$ cat config.mk
export PLATFORM = ihp-sg13g2
export DESIGN_NAME = des_iterative
export DESIGN_NICKNAME = d
export VERILOG_FILES = /design/src/rtl/des_iterative.sv
export SDC_FILE = /design/constraint.sdc
export NUM_CORES = 1
export LEC_CHECK = 0
export ABC_AREA = 0
export BUFFER_PORTS_ARGS = -buffer_cell sg13g2_buf_1
export CORE_ASPECT_RATIO = 1.4
export CORE_MARGIN = 20
export CORE_UTILIZATION = 55
export DETAILED_ROUTE_END_ITERATION = 12
export GPL_ROUTABILITY_DRIVEN = 0
export PLACE_DENSITY = 0.76
export SLEW_MARGIN = 0
export SYNTH_ARGS = -nofsm -noshare
export SYNTH_HDL_FRONTEND = slang
export SYNTH_SLANG_ARGS = --single-unit
export TNS_END_PERCENT = 5
$ cat constraint.sdc
create_clock -name clk -period 6.07 [get_ports clk]
set_clock_uncertainty 0.1 [all_clocks]
set_input_delay 0 -clock clk [delete_from_list [all_inputs] [get_ports clk]]
set_output_delay 0 -clock clk [all_outputs]
set_load 0.005 [all_outputs]
$ cat src/rtl/des_iterative.sv
// des_iterative: iterative DES core, ROUNDS_PER_CYCLE Feistel rounds per clock.
// Round keys are derived on the fly from the rotating C/D registers.
// Optional feature macro: DES_ITERATIVE_DECRYPT_EN (enables decryption mode).
module des_iterative #(
    parameter int ROUNDS_PER_CYCLE = 1
) (
    input  logic        clk,
    input  logic        rst,
    input  logic        in_valid,
    output logic        in_ready,
    input  logic [64:1] in_data,
    input  logic [64:1] key,
    input  logic        decrypt,
    output logic        out_valid,
    input  logic        out_ready,
    output logic [64:1] out_data,
    output logic        busy
);

    // Only divisors of 16 give a whole number of cycles per block.
    if (ROUNDS_PER_CYCLE != 1 && ROUNDS_PER_CYCLE != 2 && ROUNDS_PER_CYCLE != 4 &&
        ROUNDS_PER_CYCLE != 8 && ROUNDS_PER_CYCLE != 16) begin : g_bad_rpc
        $error("des_iterative: ROUNDS_PER_CYCLE must be 1, 2, 4, 8 or 16");
    end

    localparam logic [3:0] STEP = 4'(ROUNDS_PER_CYCLE % 16);

    // Tables use DES bit numbering (1 = MSB).
    localparam int IP_T [64] = '{
        58, 50, 42, 34, 26, 18, 10, 2,  60, 52, 44, 36, 28, 20, 12, 4,
        62, 54, 46, 38, 30, 22, 14, 6,  64, 56, 48, 40, 32, 24, 16, 8,
        57, 49, 41, 33, 25, 17,  9, 1,  59, 51, 43, 35, 27, 19, 11, 3,
        61, 53, 45, 37, 29, 21, 13, 5,  63, 55, 47, 39, 31, 23, 15, 7};
    localparam int IPI_T [64] = '{
        40, 8, 48, 16, 56, 24, 64, 32,  39, 7, 47, 15, 55, 23, 63, 31,
        38, 6, 46, 14, 54, 22, 62, 30,  37, 5, 45, 13, 53, 21, 61, 29,
        36, 4, 44, 12, 52, 20, 60, 28,  35, 3, 43, 11, 51, 19, 59, 27,
        34, 2, 42, 10, 50, 18, 58, 26,  33, 1, 41,  9, 49, 17, 57, 25};
    localparam int E_T [48] = '{
        32,  1,  2,  3,  4,  5,   4,  5,  6,  7,  8,  9,
         8,  9, 10, 11, 12, 13,  12, 13, 14, 15, 16, 17,
        16, 17, 18, 19, 20, 21,  20, 21, 22, 23, 24, 25,
        24, 25, 26, 27, 28, 29,  28, 29, 30, 31, 32,  1};
    localparam int P_T [32] = '{
        16,  7, 20, 21, 29, 12, 28, 17,   1, 15, 23, 26,  5, 18, 31, 10,
         2,  8, 24, 14, 32, 27,  3,  9,  19, 13, 30,  6, 22, 11,  4, 25};
    localparam int PC1_T [56] = '{
        57, 49, 41, 33, 25, 17,  9,   1, 58, 50, 42, 34, 26, 18,
        10,  2, 59, 51, 43, 35, 27,  19, 11,  3, 60, 52, 44, 36,
        63, 55, 47, 39, 31, 23, 15,   7, 62, 54, 46, 38, 30, 22,
        14,  6, 61, 53, 45, 37, 29,  21, 13,  5, 28, 20, 12,  4};
    localparam int PC2_T [48] = '{
        14, 17, 11, 24,  1,  5,   3, 28, 15,  6, 21, 10,
        23, 19, 12,  4, 26,  8,  16,  7, 27, 20, 13,  2,
        41, 52, 31, 37, 47, 55,  30, 40, 51, 45, 33, 48,
        44, 49, 39, 56, 34, 53,  46, 42, 50, 36, 29, 32};
    // S-boxes flattened row-major: index = {b1,b6} * 16 + {b2..b5}.
    localparam logic [3:0] SBOX [8][64] = '{
        '{14,4,13,1,2,15,11,8,3,10,6,12,5,9,0,7,  0,15,7,4,14,2,13,1,10,6,12,11,9,5,3,8,
          4,1,14,8,13,6,2,11,15,12,9,7,3,10,5,0,  15,12,8,2,4,9,1,7,5,11,3,14,10,0,6,13},
        '{15,1,8,14,6,11,3,4,9,7,2,13,12,0,5,10,  3,13,4,7,15,2,8,14,12,0,1,10,6,9,11,5,
          0,14,7,11,10,4,13,1,5,8,12,6,9,3,2,15,  13,8,10,1,3,15,4,2,11,6,7,12,0,5,14,9},
        '{10,0,9,14,6,3,15,5,1,13,12,7,11,4,2,8,  13,7,0,9,3,4,6,10,2,8,5,14,12,11,15,1,
          13,6,4,9,8,15,3,0,11,1,2,12,5,10,14,7,  1,10,13,0,6,9,8,7,4,15,14,3,11,5,2,12},
        '{7,13,14,3,0,6,9,10,1,2,8,5,11,12,4,15,  13,8,11,5,6,15,0,3,4,7,2,12,1,10,14,9,
          10,6,9,0,12,11,7,13,15,1,3,14,5,2,8,4,  3,15,0,6,10,1,13,8,9,4,5,11,12,7,2,14},
        '{2,12,4,1,7,10,11,6,8,5,3,15,13,0,14,9,  14,11,2,12,4,7,13,1,5,0,15,10,3,9,8,6,
          4,2,1,11,10,13,7,8,15,9,12,5,6,3,0,14,  11,8,12,7,1,14,2,13,6,15,0,9,10,4,5,3},
        '{12,1,10,15,9,2,6,8,0,13,3,4,14,7,5,11,  10,15,4,2,7,12,9,5,6,1,13,14,0,11,3,8,
          9,14,15,5,2,8,12,3,7,0,4,10,1,13,11,6,  4,3,2,12,9,5,15,10,11,14,1,7,6,0,8,13},
        '{4,11,2,14,15,0,8,13,3,12,9,7,5,10,6,1,  13,0,11,7,4,9,1,10,14,3,5,12,2,15,8,6,
          1,4,11,13,12,3,7,14,10,15,6,8,0,5,9,2,  6,11,13,8,1,4,10,7,9,5,0,15,14,2,3,12},
        '{13,2,8,4,6,15,11,1,10,9,3,14,5,0,12,7,  1,15,13,8,10,3,7,4,12,5,6,11,0,14,9,2,
          7,11,4,1,9,12,14,2,0,6,10,13,15,3,5,8,  2,1,14,7,4,10,8,13,15,12,9,0,3,5,6,11}};

    // Vector bit (W - n) holds DES bit n in every function below.
    function automatic logic [63:0] ip_f(input logic [63:0] x);
        logic [63:0] y;
        for (int j = 1; j <= 64; j++) y[64-j] = x[64-IP_T[j-1]];
        return y;
    endfunction

    function automatic logic [63:0] ipi_f(input logic [63:0] x);
        logic [63:0] y;
        for (int j = 1; j <= 64; j++) y[64-j] = x[64-IPI_T[j-1]];
        return y;
    endfunction

    function automatic logic [55:0] pc1_f(input logic [63:0] x);
        logic [55:0] y;
        for (int j = 1; j <= 56; j++) y[56-j] = x[64-PC1_T[j-1]];
        return y;
    endfunction

    function automatic logic [47:0] pc2_f(input logic [55:0] x);
        logic [47:0] y;
        for (int j = 1; j <= 48; j++) y[48-j] = x[56-PC2_T[j-1]];
        return y;
    endfunction

    function automatic logic [47:0] e_f(input logic [31:0] x);
        logic [47:0] y;
        for (int j = 1; j <= 48; j++) y[48-j] = x[32-E_T[j-1]];
        return y;
    endfunction

    function automatic logic [31:0] p_f(input logic [31:0] x);
        logic [31:0] y;
        for (int j = 1; j <= 32; j++) y[32-j] = x[32-P_T[j-1]];
        return y;
    endfunction

    function automatic logic [31:0] f_f(input logic [31:0] r, input logic [47:0] k);
        logic [47:0] x;
        logic [31:0] s;
        logic [5:0]  b;
        x = e_f(r) ^ k;
        for (int i = 0; i < 8; i++) begin
            b = x[47-6*i -: 6];
            s[31-4*i -: 4] = SBOX[i][{b[5], b[0], b[4:1]}];
        end
        return p_f(s);
    endfunction

    // Encrypt schedule: single left shift on rounds 1, 2, 9, 16 (rnd is 0-based).
    function automatic logic [27:0] rotl_f(input logic [27:0] c, input logic [3:0] rnd);
        if (rnd == 4'd0 || rnd == 4'd1 || rnd == 4'd8 || rnd == 4'd15)
            return {c[26:0], c[27]};
        return {c[25:0], c[27:26]};
    endfunction

`ifdef DES_ITERATIVE_DECRYPT_EN
    // Decrypt schedule walks K16..K1: no shift before round 1, then the
    // encrypt shifts in reverse order as right rotations.
    function automatic logic [27:0] rotr_f(input logic [27:0] c, input logic [3:0] rnd);
        if (rnd == 4'd0)
            return c;
        if (rnd == 4'd1 || rnd == 4'd8 || rnd == 4'd15)
            return {c[0], c[27:1]};
        return {c[1:0], c[27:2]};
    endfunction
`endif

    typedef enum logic [1:0] {IDLE, RUN, DONE} state_t;

    state_t      state;
    logic [3:0]  cnt_q;
    logic [31:0] l_q, r_q;
    logic [27:0] c_q, d_q;
`ifdef DES_ITERATIVE_DECRYPT_EN
    logic        mode_q;
`else
    logic        unused_decrypt;
    assign unused_decrypt = decrypt;
`endif

    // PC-1 drops the key parity bits.
    logic unused_parity;
    assign unused_parity = ^{key[57], key[49], key[41], key[33],
                             key[25], key[17], key[9], key[1]};

    // Combinational cascade of ROUNDS_PER_CYCLE rounds starting at round cnt_q.
    logic [31:0] l_s [ROUNDS_PER_CYCLE+1];
    logic [31:0] r_s [ROUNDS_PER_CYCLE+1];
    logic [27:0] c_s [ROUNDS_PER_CYCLE+1];
    logic [27:0] d_s [ROUNDS_PER_CYCLE+1];

    assign l_s[0] = l_q;
    assign r_s[0] = r_q;
    assign c_s[0] = c_q;
    assign d_s[0] = d_q;

    for (genvar k = 0; k < ROUNDS_PER_CYCLE; k++) begin : g_round
        logic [3:0] rnd;
        assign rnd = cnt_q + 4'(k);
`ifdef DES_ITERATIVE_DECRYPT_EN
        assign c_s[k+1] = mode_q ? rotr_f(c_s[k], rnd) : rotl_f(c_s[k], rnd);
        assign d_s[k+1] = mode_q ? rotr_f(d_s[k], rnd) : rotl_f(d_s[k], rnd);
`else
        assign c_s[k+1] = rotl_f(c_s[k], rnd);
        assign d_s[k+1] = rotl_f(d_s[k], rnd);
`endif
        assign l_s[k+1] = r_s[k];
        assign r_s[k+1] = l_s[k] ^ f_f(r_s[k], pc2_f({c_s[k+1], d_s[k+1]}));
    end

    // Job FSM: accept, iterate rounds, hold result until the sink takes it.
    always_ff @(posedge clk or posedge rst) begin
        if (rst) begin
            state     <= IDLE;
            in_ready  <= 1'b1;
            out_valid <= 1'b0;
            busy      <= 1'b0;
            out_data  <= '0;
            cnt_q     <= '0;
            l_q       <= '0;
            r_q       <= '0;
            c_q       <= '0;
            d_q       <= '0;
`ifdef DES_ITERATIVE_DECRYPT_EN
            mode_q    <= 1'b0;
`endif
        end else begin
            case (state)
                IDLE: if (in_valid) begin
                    {l_q, r_q} <= ip_f(in_data);
                    {c_q, d_q} <= pc1_f(key);
`ifdef DES_ITERATIVE_DECRYPT_EN
                    mode_q     <= decrypt;
`endif
                    cnt_q      <= '0;
                    state      <= RUN;
                    in_ready   <= 1'b0;
                    busy       <= 1'b1;
                end
                RUN: begin
                    l_q   <= l_s[ROUNDS_PER_CYCLE];
                    r_q   <= r_s[ROUNDS_PER_CYCLE];
                    c_q   <= c_s[ROUNDS_PER_CYCLE];
                    d_q   <= d_s[ROUNDS_PER_CYCLE];
                    cnt_q <= cnt_q + STEP;
                    if (4'(cnt_q + STEP) == 4'd0) begin
                        // Final swap: preoutput is R16 followed by L16.
                        out_data  <= ipi_f({r_s[ROUNDS_PER_CYCLE], l_s[ROUNDS_PER_CYCLE]});
                        out_valid <= 1'b1;
                        state     <= DONE;
                    end
                end
                DONE: if (out_ready) begin
                    out_valid <= 1'b0;
                    in_ready  <= 1'b1;
                    busy      <= 1'b0;
                    state     <= IDLE;
                end
                default: state <= IDLE;
            endcase
        end
    end

endmodule

==> results_dict.tcl, run 1 <==
set metrics [dict create \
    dp_slack_ns 2.502 \
    place_hpwl_um 60380 \
    die_y_um 313.7 \
    start_kind "register" \
    arrival_ns 3.84 \
    crit_type "reg2reg" \
    violations "max-fanout violations" \
    cap_violations 0 \
    final_layout_size_suffix_gt1_frac 0.03257 \
    min_period_ns 3.695 \
    drcViolationCount 0 \
    post_cts_resized 0 \
    grt_pass1_vias 16400 \
    drt-initial-drc-count 1650 \
    cp_num_buf_inv 6 \
    setup_violations 0 \
    drv_fanout 1 \
    cts_tree "built" \
    cpMaxStageDelayCell "a221oi_1" \
    fin_ws_ns 2.375 \
    final.period_utilization 0.6088 \
    cts_sinks 193 \
    path_clk_slew_ns 0.04 \
    yosysSeqAreaShare 0.3214 \
    yosysWarnings 1 \
    final.setup.tns_ns 0 \
    synth-seq-cells 193 \
    postCtsSetupRepairBufs 0 \
    max_stage_delay_ns 0.33 \
    cts-hold-fix-buffers 125 \
    drt-total-wl_um 77830 \
    metal2_usage 0.3561 \
    slew_headroom 0.7883 \
    busiest_layer "Metal2" \
    numPlacedInstances 2312 \
    place.port_buffers 190 \
    crit_chain "buf_1 -> nor2_1 -> a21oi_2 -> buf_1 -> buf_1 -> buf_1 -> buf_1 -> mux2_2 -> xor2_1 -> buf_1 -> o21ai_1 -> a221oi_1 -> nand3_1 -> a221oi_1 -> xnor2_1 -> a221oi_1" \
    cts_made_buffers 49 \
    cp-end-kind "register" \
    grtUsagemetal3 0.1875 \
    synth_top_area_frac 0.3214 \
    drtPass1Iterations 5 \
    synth_area_leaders "dfrbpq_1, o21ai_1, nor2_1, xnor2_1, nor3_1" \
    gr-usage-metal4 0.02383 \
    drv_slew 0 \
    rows 71 \
    n_antenna_cell 0 \
    tapCellCount 0 \
    track_usage 0.1368 \
    grt_max_degree 17 \
    die_x_um 235.5 \
    netlist.top_cell.by_area "dfrbpq_1" \
    cpLargestDelayFamily "buffers and inverters" \
    cts.root.buffer_cell "buf_8" \
    worst-path-max-fanout 8 \
    clk_path_buf_depth 3 \
    drt.antenna.violating_nets 0 \
    start_util 0.5625 \
    cp.required_ns 6.21 \
    synth_cell_types 37 \
    synth_flop_cell "dfrbpq_1" \
    status "complete, but fails checks" \
    wl_per_cell_um 31.30 \
    final_common_cell "buf_1" \
    clk_latency_ns 0.39 \
    htreeDepth 5 \
    io_pins 200 \
    num_vias 17650 \
    fmax_ghz 0.2706 \
    synthToLayoutAreaGrowth_pct 13.02 \
    vias_per_cell 7.097 \
    avgSynthCellArea_um2 13.85 \
    final_cells 2487 \
    grt_overflow 0 \
    hold_path_class "in2reg" \
    worst_pin_slew_ns 0.5308 \
    layout_common_cells "buf_1, nor2_1, o21ai_1" \
    core_um2 52300 \
    syn-num-nets 2258 \
    grt_pass1_wl_um 117500 \
    synth_area_um2 29420 \
    antenna_found_initial 0 \
    dieArea_um2 73860 \
    cpMostUsedCell "buf_1" \
    fin_nets 2621 \
    rsz0062_at_grt "no" \
    hold_violations 0 \
    synthCells 2125 \
]
==> state kept, by name, indices dropped and copies added (netlist names), 2 cells and up <==
signal,count
r_q,32
l_q,32
state,2
c_q,28
d_q,28
out_data,64
cnt_q,4
==> synth_stat cells, drive strengths merged (19+ instances only) <==
cell and instances:
buf 282, nor2 249, o21ai 236, dfrbpq 193, nand2 178, nor3 168
a21oi 147, xnor2 114, mux2 100, a221oi 89, nand3 64, a22oi 58
inv 39, nor4 38, xor2 35, nand4 25, and2 23, a21o 19
==> metrics by stage <==
stage / util / hold slack, ns / cell area (um2)
after detailed placement: 0.5679 / 0.1134 / 29700
final: 0.6358 / 0.06831 / 33250
after floorplan: - / -0.01855 / 29420
after global routing: 0.6358 / 0.05391 / 33250
after global placement: 0.5679 / 0.1021 / 29700
after CTS: 0.6358 / 0.007535 / 33250
==> final cells by class <==
type,instances,area (um2)
fillers,2711,19050
multi-input cells,1611,16630
flip-flops and latches,193,9455
repair buffers,594,5445
clock buffers,49,1504
inverters,39,212.3
clock inverters,1,5.443
==> cells by family after synthesis <==
logic type,count (synthesis),synth area share
AOI/OAI and AO/OA,549,0.1922
DFF,193,0.3214
buffers and inverters,321,0.1134
and+or+nand+nor,812,0.2355
xor gates and xnor gates,149,0.07351
muxes,101,0.06402
==> per-layer routing <==
| metal | vias to the layer above | wire length, um |
|---|---|---|
| Metal1 | 8348 | - |
| Metal2 | 8182 | 37920 |
| Metal3 | 1103 | 30980 |
| Metal4 | 16 | 8869 |
| Metal5 | - | 59 |
==> path summary, 6_finish.rpt <==
kind                                end         start  slack, ns  depth (start not counted)
hold / removal                   c_q[4]      in_valid       0.07                          5
max in group asynchronous  out_data[56]           rst       4.54                          7
hold reg to reg            out_data[13]  out_data[13]       0.18                          2
setup / recovery                 r_q[2]      cnt_q[1]       2.37                         16
setup reg to reg                 r_q[2]      cnt_q[1]       2.37                         16
min in group asynchronous       d_q[27]           rst       0.26                          3
==> worst register-to-register path, stage delays in order, from the launching register on <==
cell and delay (ns):
dfrbpq_1 0.24, buf_1 0.19, nor2_1 0.08, a21oi_2 0.20
buf_1 0.23, buf_1 0.27, buf_1 0.23, buf_1 0.21
mux2_2 0.25, xor2_1 0.26, buf_1 0.21, o21ai_1 0.09
a221oi_1 0.18, nand3_1 0.10, a221oi_1 0.33, xnor2_1 0.21
a221oi_1 0.16
Power of run 1 is not shown: default switching activity piles up to over one toggle a cycle in this logic, so the estimate is an artifact.
==> inputs of run 2 (changes only) <==
--- a/config.mk
+++ b/config.mk
@@ -12,7 +12,7 @@
 export CORE_UTILIZATION = 55
 export DETAILED_ROUTE_END_ITERATION = 12
 export GPL_ROUTABILITY_DRIVEN = 0
-export PLACE_DENSITY = 0.76
+export PLACE_DENSITY = 0.79
 export SLEW_MARGIN = 0
 export SYNTH_ARGS = -nofsm -noshare
 export SYNTH_HDL_FRONTEND = slang
==> constraint.sdc (replaced) <==
create_clock -name clk -period 3.1 [get_ports clk]
set_clock_uncertainty 0.1 [all_clocks]
set_input_delay 0 -clock clk [delete_from_list [all_inputs] [get_ports clk]]
set_output_delay 0 -clock clk [all_outputs]
set_load 0.005 [all_outputs]
==> results_dict.tcl, run 2 (synthesized netlist as in run 1, its figures left out) <==
set metrics [dict create \
    drtPass1Iterations 5 \
    layout_common_cells "buf_1, nor2_1, o21ai_1" \
    arrival_ns 2.98 \
    vias_per_cell 7.245 \
    place.port_buffers 190 \
    fin_nets 2665 \
    num_vias 18340 \
    dieArea_um2 73860 \
    max_stage_delay_ns 0.30 \
    drt-initial-drc-count 2195 \
    fmax_ghz 0.3502 \
    wl_per_cell_um 32.02 \
    drv_fanout 1 \
    drcViolationCount 0 \
    cp_num_buf_inv 3 \
    tapCellCount 0 \
    metal4_length_um 10910 \
    core_um2 52300 \
    io_pins 200 \
    place_hpwl_um 61900 \
    largest_register "out_data" \
    grt_pass1_vias 16880 \
    final_layout_size_suffix_gt1_frac 0.04149 \
    cpMaxStageDelayCell "xnor2_1" \
    clk_latency_ns 0.39 \
    postCtsSetupRepairBufs 0 \
    cts_sinks 193 \
    final.period_utilization 0.9212 \
    violations "max-fanout violations" \
    final_common_cell "buf_1" \
    routed.top_layer "Metal5" \
    rsz0062_at_grt "no" \
    rows 71 \
    largest_reg_flops 64 \
    cts_made_buffers 49 \
    slew_headroom 0.7492 \
    final.setup.tns_ns 0 \
    cpLargestDelayFamily "compound AO/OA/AOI/OAI gates" \
    synthToLayoutAreaGrowth_pct 14.33 \
    path_clk_slew_ns 0.03 \
    cap_violations 0 \
    start_kind "register" \
    worst_pin_slew_ns 0.6288 \
    numPlacedInstances 2358 \
    status "complete, but fails checks" \
    cts.root.buffer_cell "buf_8" \
    wl_metal3_um 31570 \
    crit_type "reg2reg" \
    cp-end-kind "register" \
    start_util 0.5625 \
    grt_overflow 0 \
    die_x_um 235.5 \
    n_antenna_cell 0 \
    htreeDepth 5 \
    cp.required_ns 3.23 \
    antenna_found_initial 0 \
    worst-path-max-fanout 8 \
    hold_violations 0 \
    cts_tree "built" \
    crit_chain "and4_2 -> a21oi_2 -> buf_4 -> buf_2 -> mux2_2 -> xnor2_1 -> buf_1 -> nor2_1 -> a21oi_1 -> a221oi_1 -> nor4_2 -> xnor2_1 -> a221oi_1" \
    drt-total-wl_um 81040 \
    setup_violations 0 \
    drt.antenna.violating_nets 0 \
    grt_pass1_wl_um 121900 \
    track_usage 0.1430 \
    final_cells 2531 \
    grt_max_degree 17 \
    min_period_ns 2.856 \
    clk_path_buf_depth 3 \
    largest_registers "out_data x64, l_q x32, r_q x32" \
    drv_slew 0 \
    die_y_um 313.7 \
    hold_path_class "in2async" \
    wl_metal2_um 38260 \
]
[run 2: cell types whose count changed in the layout (fill, tap and decap cells not counted)]
cell / change
inv_1: -1
buf_2: +19
inv_2: +1
dlygate4sd3_1: -2
buf_4: +2
buf_1: +23
buf_8: +2
[run 2: layout make-up]
class | count | area, um2
clock inverter | 1 | 5.443
fill | 2644 | 18660
clock buffer | 49 | 1504
multi-input combinational | 1611 | 16630
sequential | 193 | 9455
timing repair buffer | 638 | 5828
inverter | 39 | 214.1
[run 2: worst register-to-register path, stage by stage, from the launching register on]
cell and delay, ns:
dfrbpq_1 0.24, and4_2 0.17, a21oi_2 0.20, buf_4 0.20
buf_2 0.14, mux2_2 0.23, xnor2_1 0.30, buf_1 0.25
nor2_1 0.11, a21oi_1 0.10, a221oi_1 0.12, nor4_2 0.23
xnor2_1 0.13, a221oi_1 0.19
[run 2: worst paths after layout]
kind / start / endpoint / slack, ns / cells past startpoint
setup / recovery: cnt_q[1] / r_q[18] / 0.24 / 13
hold / removal: rst / out_data[62] / 0.03 / 3
setup reg to reg: cnt_q[1] / r_q[18] / 0.24 / 13
hold reg to reg: out_data[45] / out_data[45] / 0.18 / 2
max in group asynchronous: rst / d_q[25] / 2.21 / 5
min in group clk: in_valid / d_q[10] / 0.07 / 4
[run 2: repair_timing]
item,4_1_cts,5_1_grt
endpoints found under the hold margin,124,0
resized for setup,0,0
hold buffers,123,0
[run 2: through the flow]
stage	hold slack [ns]	setup WS, ns	cell area (um2)	utilization
3_3_place_gp	0.1029	0.3585	30120	0.5759
3_5_place_dp	0.09775	0.3199	30120	0.5759
4_1_cts	0.02195	0.2676	33640	0.6431
6_report	0.03116	0.2442	33640	0.6431
2_1_floorplan	-0.01855	0.9724	29420	-
5_1_grt	0.03139	0.04603	33640	0.6431
[run 2: metal layers]
metal | GRT usage | vias to the layer above
Metal3 | 0.1933 | 1380
Metal1 | - | 8426
Metal5 | 0.0005666 | -
Metal2 | 0.3753 | 8506
Metal4 | 0.02460 | 25
Power of run 2 is left out for the same reason.
==> inputs of run 3 (changes only) <==
--- a/config.mk
+++ b/config.mk
@@ -12,6 +12,7 @@
 export CORE_UTILIZATION = 55
 export DETAILED_ROUTE_END_ITERATION = 12
 export GPL_ROUTABILITY_DRIVEN = 0
+export MAX_ROUTING_LAYER = Metal4
 export PLACE_DENSITY = 0.79
 export SLEW_MARGIN = 0
 export SYNTH_ARGS = -nofsm -noshare
==> results_dict.tcl, run 3 (synthesized netlist as in run 1, its figures left out) <==
set metrics [dict create \
    min_period_ns 2.875 \
    fin_nets 2665 \
    cp.required_ns 3.22 \
    hold_violations 0 \
    die_x_um 235.5 \
    rows 71 \
    vias_per_cell 7.260 \
    grt_pass1_vias 16940 \
    track_usage 0.1976 \
    largest_register "out_data" \
    r2r_start "cnt_q[1]" \
    final_area_um2 33640 \
    cts_sinks 193 \
    place_area_um2 30120 \
    slew_headroom 0.7352 \
    final_common_cell "buf_1" \
    rsz0062_at_grt "no" \
    cts.root.buffer_cell "buf_8" \
    fillerInstances 2644 \
    wl_per_cell_um 32.01 \
    largest_reg_flops 64 \
    r2r_slack_ns 0.23 \
    largest_registers "out_data x64, l_q x32, r_q x32" \
    htreeDepth 5 \
    tapCellCount 0 \
    start_util 0.5625 \
    die_y_um 313.7 \
    crit_type "reg2reg" \
    n_antenna_cell 0 \
    arrival_ns 3.00 \
    drtPass1Iterations 5 \
    synthToLayoutAreaGrowth_pct 14.33 \
    final.setup.tns_ns 0 \
    layout_common_cells "buf_1, nor2_1, o21ai_1" \
    final_cells 2531 \
    numPlacedInstances 2358 \
    core_um2 52300 \
    clk_latency_ns 0.39 \
    postCtsSetupRepairBufs 0 \
    dieArea_um2 73860 \
    setup_violations 0 \
    cp-end-kind "register" \
    drt-total-wl_um 81020 \
    reg2reg_depth 13 \
    cts_made_buffers 49 \
    drcViolationCount 0 \
    r2r-end "r_q[11]" \
    cap_violations 0 \
    path_clk_slew_ns 0.03 \
    final.period_utilization 0.9274 \
    drt.antenna.violating_nets 0 \
    drv_slew 0 \
    fmax_ghz 0.3479 \
    place.port_buffers 190 \
    worst_pin_slew_ns 0.6640 \
    antenna_found_initial 0 \
    drv_fanout 1 \
    num_vias 18370 \
    grt_max_degree 17 \
    cts_tree "built" \
    clk_path_buf_depth 3 \
    worst-path-max-fanout 8 \
    final_layout_size_suffix_gt1_frac 0.04149 \
    grt_pass1_wl_um 122200 \
    place_hpwl_um 61900 \
    grt_overflow 0 \
    drt-initial-drc-count 1906 \
    violations "max-fanout violations" \
    io_pins 200 \
    status "complete, but fails checks" \
    hold_path_class "in2async" \
    start_kind "register" \
]
## run 3: cell counts in the layout (fill, tap and decap cells not counted)
Identical to the previous run, type by type.
## run 3: critical path, stage by stage (launching register included)
cell	delay, ns
dfrbpq_1	0.24
and4_2	0.17
a21oi_2	0.21
buf_4	0.20
buf_4	0.13
mux2_1	0.24
xnor2_1	0.31
buf_8	0.17
xnor2_1	0.14
o21ai_1	0.09
a221oi_1	0.14
a22oi_1	0.12
xnor2_1	0.20
a221oi_1	0.24
## run 3: worst max path at each step
| stage | from | end | depth (start not counted) |
|---|---|---|---|
| global route | cnt_q[1] | r_q[18] | 13 |
| CTS | cnt_q[1] | r_q[18] | 13 |
| global placement | cnt_q[1] | r_q[18] | 13 |
| detailed placement | cnt_q[1] | r_q[18] | 13 |
| floorplan | cnt_q[3] | r_q[9] | 16 |
| finish | cnt_q[1] | r_q[11] | 13 |
## run 3: cell type report
class                      count  area, um2  area share
multi-input combinational   1611      16630      0.4944
sequential                   193       9455      0.2811
timing repair buffer         638       5828      0.1733
clock buffer                  49       1504     0.04472
inverter                      39      214.1    0.006365
clock inverter                 1      5.443   0.0001618
## run 3: per-layer routing
metal,vias up,share of wire,GRT usage,wire length [um]
Metal5,-,0,-,0
Metal4,0,0.13,0.02448,10810
Metal3,1404,0.39,0.1948,31910
Metal2,8534,0.47,0.3741,38290
Metal1,8436,-,-,-
## run 3: what timing repair did
item                      in CTS  in global routing
hold buffers                 123                  0
resized for setup              0                  0
hold endpoints to repair     124                  0
## run 3: through the flow
| stage | util | setup WS, ns | hold slack, ns |
|---|---|---|---|
| after detailed placement | 0.5759 | 0.3199 | 0.09775 |
| after global placement | 0.5759 | 0.3585 | 0.1029 |
| after CTS | 0.6431 | 0.2676 | 0.02195 |
| after floorplan | - | 0.9724 | -0.01855 |
| after global routing | 0.6431 | 0.05402 | 0.02356 |
| final | 0.6431 | 0.2252 | 0.02502 |
Power of run 3 is left out for the same reason.
